**src/rtl/bus_arbiter_pkg.sv**
```systemverilog
// Shared widths, requester count and FSM encoding for the system-bus arbiter.
package bus_arbiter_pkg;

    localparam int ARB_REQ_NUM    = 4;
    localparam int BUS_ADDR_WIDTH = 16;
    localparam int MEM_WIDTH      = 16;

    typedef enum logic [2:0] {
        ST_IDLE = 3'd0,
        ST_ALE  = 3'd1,
        ST_CMD  = 3'd2,
        ST_XFER = 3'd3,
        ST_DONE = 3'd4
    } arb_state_e;

    // Modular increment used for both the search order and the pointer update.
    function automatic int wrap_add(input int a, input int b, input int n);
        return (a + b) % n;
    endfunction

endpackage

```
**src/rtl/bus_rr_pick.sv**
```systemverilog
// Round-robin picker: first asserted request at or after ptr_i, with wrap-around.
module bus_rr_pick
    import bus_arbiter_pkg::*;
#(
    parameter int N     = ARB_REQ_NUM,
    parameter int IDX_W = $clog2(N)
) (
    input  logic [N-1:0]     req_i,
    input  logic [IDX_W-1:0] ptr_i,
    output logic             valid_o,
    output logic [IDX_W-1:0] idx_o
);

    always_comb begin
        // NOTE: every output gets a default before the loop, so no path leaves it unassigned and no latch is inferred.
        valid_o = 1'b0;
        idx_o   = '0;
        // Scan from the farthest offset down so the nearest request to ptr_i wins.
        for (int k = N - 1; k >= 0; k--) begin
            if (req_i[IDX_W'(wrap_add(int'(ptr_i), k, N))]) begin
                valid_o = 1'b1;
                idx_o   = IDX_W'(wrap_add(int'(ptr_i), k, N));
            end
        end
    end

endmodule

```
**src/rtl/bus_arbiter.sv**
```systemverilog
// Round-robin arbiter granting N_REQ requesters one five-cycle system-bus transaction at a time.
module bus_arbiter
    import bus_arbiter_pkg::*;
#(
    parameter int N_REQ = ARB_REQ_NUM
) (
    input  logic                            clk,
    input  logic                            rst,
    input  logic [N_REQ-1:0]                req,
    input  logic [N_REQ-1:0]                req_we,
    input  logic [N_REQ*BUS_ADDR_WIDTH-1:0] req_addr,
    input  logic [N_REQ*MEM_WIDTH-1:0]      req_wdata,
    output logic [N_REQ-1:0]                ack,
    output logic [MEM_WIDTH-1:0]            rdata,
    output logic                            busy,
    output logic                            ale_en,
    output logic                            bus_read_en,
    output logic                            bus_write_en,
    output logic [BUS_ADDR_WIDTH-1:0]       addr_input,
    output logic [MEM_WIDTH-1:0]            data_write,
    input  logic [MEM_WIDTH-1:0]            data_read
);

    localparam int IDX_W = $clog2(N_REQ);

    arb_state_e                state_q;
    logic [IDX_W-1:0]          ptr_q;
    logic [IDX_W-1:0]          id_q;
    logic                      we_q;
    logic [BUS_ADDR_WIDTH-1:0] addr_q;
    logic [MEM_WIDTH-1:0]      wdata_q;
    logic [MEM_WIDTH-1:0]      rdata_q;
    logic [N_REQ-1:0]          ack_q;
    logic                      busy_q;
    logic                      ale_q;
    logic                      rd_q;
    logic                      wr_q;

    logic [N_REQ-1:0]          eligible;
    logic                      pick_valid;
    logic [IDX_W-1:0]          pick_idx;

    // A requester being acknowledged this cycle must not win again immediately.
    assign eligible = req & ~ack_q;

    bus_rr_pick #(.N(N_REQ), .IDX_W(IDX_W)) u_pick (
        .req_i   (eligible),
        .ptr_i   (ptr_q),
        .valid_o (pick_valid),
        .idx_o   (pick_idx)
    );

    // NOTE: state uses non-blocking assignments so every register samples the pre-edge values.
    always_ff @(posedge clk) begin
        if (rst) begin
            state_q <= ST_IDLE;
            ptr_q   <= '0;
            id_q    <= '0;
            we_q    <= 1'b0;
            addr_q  <= '0;
            wdata_q <= '0;
            rdata_q <= '0;
            ack_q   <= '0;
            busy_q  <= 1'b0;
            ale_q   <= 1'b0;
            rd_q    <= 1'b0;
            wr_q    <= 1'b0;
        end else begin
            ack_q <= '0;
            case (state_q)
                ST_IDLE: begin
                    if (pick_valid) begin
                        state_q <= ST_ALE;
                        id_q    <= pick_idx;
                        we_q    <= req_we[pick_idx];
                        addr_q  <= req_addr[int'(pick_idx)*BUS_ADDR_WIDTH +: BUS_ADDR_WIDTH];
                        wdata_q <= req_wdata[int'(pick_idx)*MEM_WIDTH +: MEM_WIDTH];
                        busy_q  <= 1'b1;
                        ale_q   <= 1'b1;
                    end
                end
                ST_ALE: begin
                    state_q <= ST_CMD;
                    ale_q   <= 1'b0;
                    rd_q    <= ~we_q;
                    wr_q    <= we_q;
                end
                ST_CMD: begin
                    state_q <= ST_XFER;
                    rd_q    <= 1'b0;
                    wr_q    <= 1'b0;
                end
                ST_XFER: begin
                    state_q <= ST_DONE;
                end
                ST_DONE: begin
                    state_q     <= ST_IDLE;
                    busy_q      <= 1'b0;
                    addr_q      <= '0;
                    wdata_q     <= '0;
                    ack_q[id_q] <= 1'b1;
                    ptr_q       <= IDX_W'(wrap_add(int'(id_q), 1, N_REQ));
                    if (!we_q) begin
                        rdata_q <= data_read;
                    end
                end
                default: begin
                    state_q <= ST_IDLE;
                    busy_q  <= 1'b0;
                    ale_q   <= 1'b0;
                    rd_q    <= 1'b0;
                    wr_q    <= 1'b0;
                    addr_q  <= '0;
                    wdata_q <= '0;
                end
            endcase
        end
    end

    assign ack          = ack_q;
    assign rdata        = rdata_q;
    assign busy         = busy_q;
    assign ale_en       = ale_q;
    assign bus_read_en  = rd_q;
    assign bus_write_en = wr_q;
    assign addr_input   = addr_q;
    assign data_write   = wdata_q;

endmodule

```
**config.mk**
```make
export PLATFORM = asap7
export DESIGN_NAME = bus_arbiter
export DESIGN_NICKNAME = d
export VERILOG_FILES = /design/src/rtl/bus_arbiter_pkg.sv /design/src/rtl/bus_rr_pick.sv /design/src/rtl/bus_arbiter.sv
export SDC_FILE = /design/constraint.sdc
export NUM_CORES = 1
export LEC_CHECK = 0
export BUFFER_PORTS_ARGS = -buffer_cell BUFx4_ASAP7_75t_R
export CAP_MARGIN = 15
export CORE_MARGIN = 1
export CORE_UTILIZATION = 50
export CORNER = WC
export DETAILED_ROUTE_END_ITERATION = 12
export GPL_ROUTABILITY_DRIVEN = 0
export HOLD_SLACK_MARGIN = 12.0
export PLACE_DENSITY = 0.83
export SLEW_MARGIN = 30
export SYNTH_ARGS = -nofsm -noshare
export SYNTH_HDL_FRONTEND = slang
export SYNTH_HIERARCHICAL = 1
export SYNTH_MINIMUM_KEEP_SIZE = 0
export SYNTH_SLANG_ARGS = --single-unit
```
**constraint.sdc**
```tcl
# times in ps, capacitances in fF
create_clock -name clk -period 510 [get_ports clk]
set_clock_uncertainty 20 [all_clocks]
set_input_delay 76.5 -clock clk [delete_from_list [all_inputs] [get_ports clk]]
set_output_delay 76.5 -clock clk [all_outputs]
set_load 3 [all_outputs]
```
Word-level counts from Yosys, hierarchy flattened
Index checks and enable logic that the tools add are counted.
W data, S select, Z words.

operators by class
  equality and inequality tests = 5
  shift-type cells = 2
  reductions and logical operators = 10
  bitwise logic cells = 6
  $lt $le $gt $ge = 7
  mux-type cells = 35
  $add $sub $neg = 4

operator list
  operator               number
  $shiftx A64 B7 Y16     2
  $pmux W16 S2           2
  $mux W16               2
  $lt A2 B4 Y1 const B   4
  $mux W1                15
  $pmux W3 S4            1
  $bmux W1 S2            5
  $reduce_or A3 Y1       3
  $mux W2                4
  $pmux W1 S2            4
  $reduce_and A2 Y1      4
  $eq A3 B2 Y1 const B   2
  $lt A2 B3 Y1 const B   2
  $add A2 B1 Y2 const B  2
  $add A2 B2 Y2 const B  2
  $and A4 B4 Y4          1
  $not A1 Y1             4
  $not A4 Y4             1
  $eq A3 B1 Y1 const B   1
  $eq A3 B3 Y1 const B   1
  $logic_not A3 Y1       1
  $mux W3                1
  $demux W1 S2           1
  $ge A2 B1 Y1 const B   1
  other kinds (3)        3

word-level totals
  logic and storage cells = 81
  bits of input ports = 154
  bits in registers = 64

Depth between registers and ports, before layout
  depth after elaboration = 12
  gate-level depth with buffers = 11
  mapped depth without buffers = 8

Cells and area by module
Netlist, hierarchy kept.

modules (own cells, without submodules)
  module       cells an instance  area an instance (µm²)  instances
  bus_arbiter  558                59.020                  1
  bus_rr_pick  15                 1.429                   1

Worst setup path after synthesis
Ideal clock, no wire load.

  path type = register -> register
  start point = register ptr_q[1]
  end point = register wdata_q[4] (netlist: data_write[4])
  arrival time = 440.9 ps
  required time = 462.4 ps
  path buffers = 4
  stages on the path, launching flop included = 12
  path slack = 21.5 ps
  cells stage by stage = DFFHQNx1 -> INVx1 -> AO21x1 -> AOI21x1 -> OA22x2 -> BUFx6f -> BUFx6f -> BUFx3 -> OA211x2 -> INVx1 -> AO32x1 -> BUFx2

on the way
  cells in the longest elaborated chain, start to end = 11

RTL lines
  what                                        line                   source
  from (decl)                                 bus_arbiter.sv:27      logic [IDX_W-1:0] ptr_q;
  from (signal assigned)                      bus_arbiter.sv:102     ptr_q <= IDX_W'(wrap_add(int'(id_q), 1, N_REQ));
  $add A2 B2 Y2                               bus_arbiter_pkg.sv:18  return (a + b) % n;
  $bmux W1 S2                                 bus_rr_pick.sv:20      if (req_i[IDX_W'(wrap_add(int'(ptr_i), k, N))]) begin
  $mux W1 (implied by the code) (2 in a row)  bus_rr_pick.sv:20
  $mux W2 (3 in a row)                        bus_rr_pick.sv:20
  $mux W2 (*)                                 bus_rr_pick.sv:20
  named net pick_idx[1]                       bus_arbiter.sv:41      logic [IDX_W-1:0] pick_idx;
  $shiftx A64 B7 Y16 (*)                      bus_arbiter.sv:77      wdata_q <= req_wdata[int'(pick_idx)*MEM_WIDTH +: MEM_WIDTH];
  $mux W16 (*)                                bus_arbiter.sv:72      if (pick_valid) begin
  $pmux W16 S2 (*)                            bus_arbiter.sv:70      case (state_q)
  to (signal assigned)                        bus_arbiter.sv:77
  to (decl)                                   bus_arbiter.sv:31      logic [MEM_WIDTH-1:0] wdata_q;

The timed path passes the listed nets; every way through them passes the cells marked *. The select of a mux whose other input is x is not followed.
A chain may end at the register's enable or synchronous reset.

Final worst setup path
  start point = register ptr_q[1]
  end point = register addr_q[5] (netlist: addr_input[5])

on the way
  cells in the longest elaborated chain, start to end = 11

RTL lines
  what                                        line                   source
  $add A2 B2 Y2                               bus_arbiter_pkg.sv:18
  $bmux W1 S2                                 bus_rr_pick.sv:20
  $mux W1 (implied by the code) (2 in a row)  bus_rr_pick.sv:20
  $mux W2 (3 in a row)                        bus_rr_pick.sv:20
  $mux W2 (*)                                 bus_rr_pick.sv:20
  named net pick_idx[0]                       bus_arbiter.sv:41
  $shiftx A64 B7 Y16 (*)                      bus_arbiter.sv:76      addr_q <= req_addr[int'(pick_idx)*BUS_ADDR_WIDTH +: BUS_ADDR_WIDTH];
  $mux W16 (*)                                bus_arbiter.sv:72
  $pmux W16 S2 (*)                            bus_arbiter.sv:70
  to (signal assigned)                        bus_arbiter.sv:76
  to (decl)                                   bus_arbiter.sv:30      logic [BUS_ADDR_WIDTH-1:0] addr_q;

Marked as above.

==> summary.md <==
| Metric | Value |
|---|---|
| Buf+Inv Stages, Crit Path | 4 |
| Port Buf Inserts | 209 |
| Layout Nets | 872 |
| DR iter-0 viols | 97 |
| Part of the power in combinational logic | 0.343 |
| CP arrival | roughly 540 ps |
| Req. time, crit path | 557 ps |
| Hold crit path type | in -> reg |
| Final setup fails | 0 |
| Via density | 6.22 |
| Root buffer cell | BUFx4 |
| Gr usage total | 0.103 |
| Crit start category | flop |
| Number of synthesized register bits | 64 |
| Clock power share | 0.263 |
| Design Power | 0.000358 W |
| H-tree depth | 3 |
| Core area | 118 sq um |
| Slew Limit Fails | 0 |
| Clk buf depth | 2 |
| Resized Gates After CTS | 0 |
| Worst-Margin Slew | 197 ps |
| Fill cells | 648 |
| Setup WS pre-CTS | 6.65 ps |
| Wire per inst | 1.72 um |
| Die area | ~170 sq um |
| Final worst-path cycle share | 0.957 |
| Post-Route WL | 1.38 mm |
| CTS tree | built |
| DR vias | 4986 |
| Top cell family by delay on the critical path | compound AO/OA/AOI/OAI gates |
| Setup TNS | 0 ps |
| Worst-path fanout max | 48 |
| Run status | finished, final reports clean |
| Row count | 40 |
| Crit Path Class | reg -> reg |
| Pleak | between 1000 and 1500 nW |
| Final core occ | 0.674 |
| CP peak stage delay | 84 ps |
| Final ANT Viol Nets | 0 |
| Mapped cell area | 60.4 sq um |
| Hold Vio Cnt, Final | 0 |
| Max Freq | approximately 2 GHz |
| Crit. End Element | flop |
| Chip width | 13.0 um |
| Syn Nets | 727 |
| Vias in the first global route | 5081 |
| Slew margin rel. | 0.384 |
| Pre-antenna DRT Iters | 4 |
| CTS Buf Count | 9 |
| Internal power | between 0.0002 and 0.0003 W |
| I/O pin cnt | 210 |
| # clock sinks | 64 |
| Clock latency on the worst-skew pair | 89 ps |
| DRC viols | 0 |
| Largest net degree at the start of global routing | 49 |
| Synth cell types | 28 |
| Area Overhead vs Synth | 31.9% |
| Final worst path period need | 488 ps |
| Critical path's slowest cell | DFFHQNx1 |
| Die Y-Extent | 13.0 um |
| Synthesis Warnings | 33 |
| Sequential power share | 0.394 |
| Psw | 0.0000978 W |
| Initial cell density of the core | 0.511 |
| Setup ws final | about 22 ps |
| Sw Share | 0.273 |
| Max cap viols | 0 |
| Share of layout cells above drive strength 1 | 0.530 |
| Total gr overflow | 0 |
| N_diodes | 0 |
| Seq/Total Area, Yosys | 0.309 |
| Detailed Place HPWL | 1.13 mm |
| Crit-path cells | INVx1, BUFx2, NAND2x1, AO21x1, OA211x2, BUFx6f, OA211x2, INVx1, AO32x1 |
| Worst VDD drop | 3.94 mV |
| Gate Count Post-Synth | approximately 570 |
| First-pass GRT wire length | 2.23 mm |
| Avg Cell Area, Syn | 0.105 sq um |
| Clock-pin slew on the worst setup and hold paths | 33 ps |
| RSZ-0062 raised after global routing | false |
| PD cells | 4480 nW/um^2 |
-- tightest hold or removal path, stage by stage --
cell	delay, ps
BUFx2	19
BUFx4	41
AOI21x1	15
-- stage by stage --
step	instances	instance area, sq um	hold WS (ps)
after floorplan	573	60.4	74.8
after global placement	785	77.7	74.0
after detailed placement	785	77.7	74.6
after CTS	801	79.7	17.5
after global routing	802	79.8	14.5
final	802	79.8	20.8
-- what timing repair did --
action	4_1_cts	5_1_grt
endpoints found under the setup margin	0	4
setup buffers	0	1
hold endpoints to repair	3	0
hold buffers	1	0
-- Yosys cell counts --
library cell	n	area [sq um]
OR2x2	34	2.97
OR4x1	2	0.204
BUFx6f	7	1.02
INVx1	134	5.86
OR3x2	1	0.102
BUFx3	47	4.11
NAND2x1	54	4.72
OA211x2	55	6.42
BUFx2	34	2.48
AND3x1	4	0.350
AND3x2	1	0.102
INVx2	1	0.0583
OA22x2	1	0.146
AND4x1	1	0.102
OA21x2	7	0.714
NAND2x2	1	0.146
INVx3	2	0.146
OR3x1	2	0.175
AND3x4	1	0.204
NOR2x1	4	0.350
OR4x2	1	0.117
AOI21x1	3	0.350
XOR2x2	2	0.321
AO21x1	38	3.32
AO32x1	33	3.85
AND2x2	38	3.32
DFFHQNx1	64	18.7
BUFx4f	1	0.117
-- logic make-up after synthesis --
kind of cell	share of synthesized area
buf+inv	0.228
compound gates	0.245
simple gates	0.213
xor+xnor	0.00531
flops	0.309
-- power groups by stage --
| stage | sequential (W) | combinational (W) | clock, W |
|---|---|---|---|
| after detailed placement | 0.000146 | 0.000123 | 0 |
| after floorplan | 0.000145 | 0.0000890 | 0 |
| after global placement | 0.000145 | 0.000122 | 0 |
| after global routing | 0.000142 | 0.000129 | 0.0000988 |
| final | 0.000141 | 0.000123 | 0.0000939 |
| after CTS | 0.000141 | 0.000123 | 0.0000950 |
-- cells in the final DEF, fill, tap and decap left out, drive strengths merged --
cell type / Yosys / layout
AND2: 38 / 38
AND3: 6 / 6
AND4: 1 / 1
AO21: 38 / 38
AO32: 33 / 33
AOI21: 3 / 3
BUF: 89 / 235
DFFHQN: 64 / 64
INV: 137 / 140
NAND2: 55 / 55
NOR2: 4 / 4
OA21: 7 / 7
OA211: 55 / 55
OA22: 1 / 1
OR2: 34 / 34
OR3: 3 / 3
OR4: 3 / 3
XOR2: 2 / 2
-- flip-flops by register name (all words and copies together), names as in the netlist, 2 cells and up --
register	cells
state_q	3
ptr_q	2
data_write	16
addr_input	16
ack	4
rdata	16
id_q	2
-- worst paths after layout --
path                            cells past startpoint  slack (ps)                        start                          end
worst max-delay path                                9          22        ptr_q[1]$_SDFFE_PP0P_   addr_input[5]$_SDFFE_PP0P_
worst min-delay path                                3          21                          rst    bus_write_en$_SDFFE_PP0N_
worst max register to register                      9          22        ptr_q[1]$_SDFFE_PP0P_   addr_input[5]$_SDFFE_PP0P_
worst min register to register                      2          74  data_write[15]$_SDFFE_PP0P_  data_write[15]$_SDFFE_PP0P_
-- area by class of cell --
type | instances | area [sq um] | area share
multi-input cells | 283 | 28.0 | 0.351
repair buffers | 223 | 22.8 | 0.286
flip-flops and latches | 64 | 18.7 | 0.234
inverters | 137 | 6.07 | 0.0761
well taps | 80 | 2.33 | 0.0293
clock buffers | 12 | 1.68 | 0.0210
clock inverters | 3 | 0.248 | 0.00311
-- routing by layer --
metal / vias up / wire [um] / global-route usage / part of all wire
M7: - / 0 / 0 / 0
M6: 0 / 0 / 0 / 0
M5: 2 / 145 / 0.0608 / 0.10
M4: 148 / 177 / 0.0648 / 0.13
M3: 352 / 636 / 0.201 / 0.46
M2: 2423 / 421 / 0.181 / 0.30
M1: 2061 / - / - / -
Note: power is estimated with default switching activity, not from simulation.
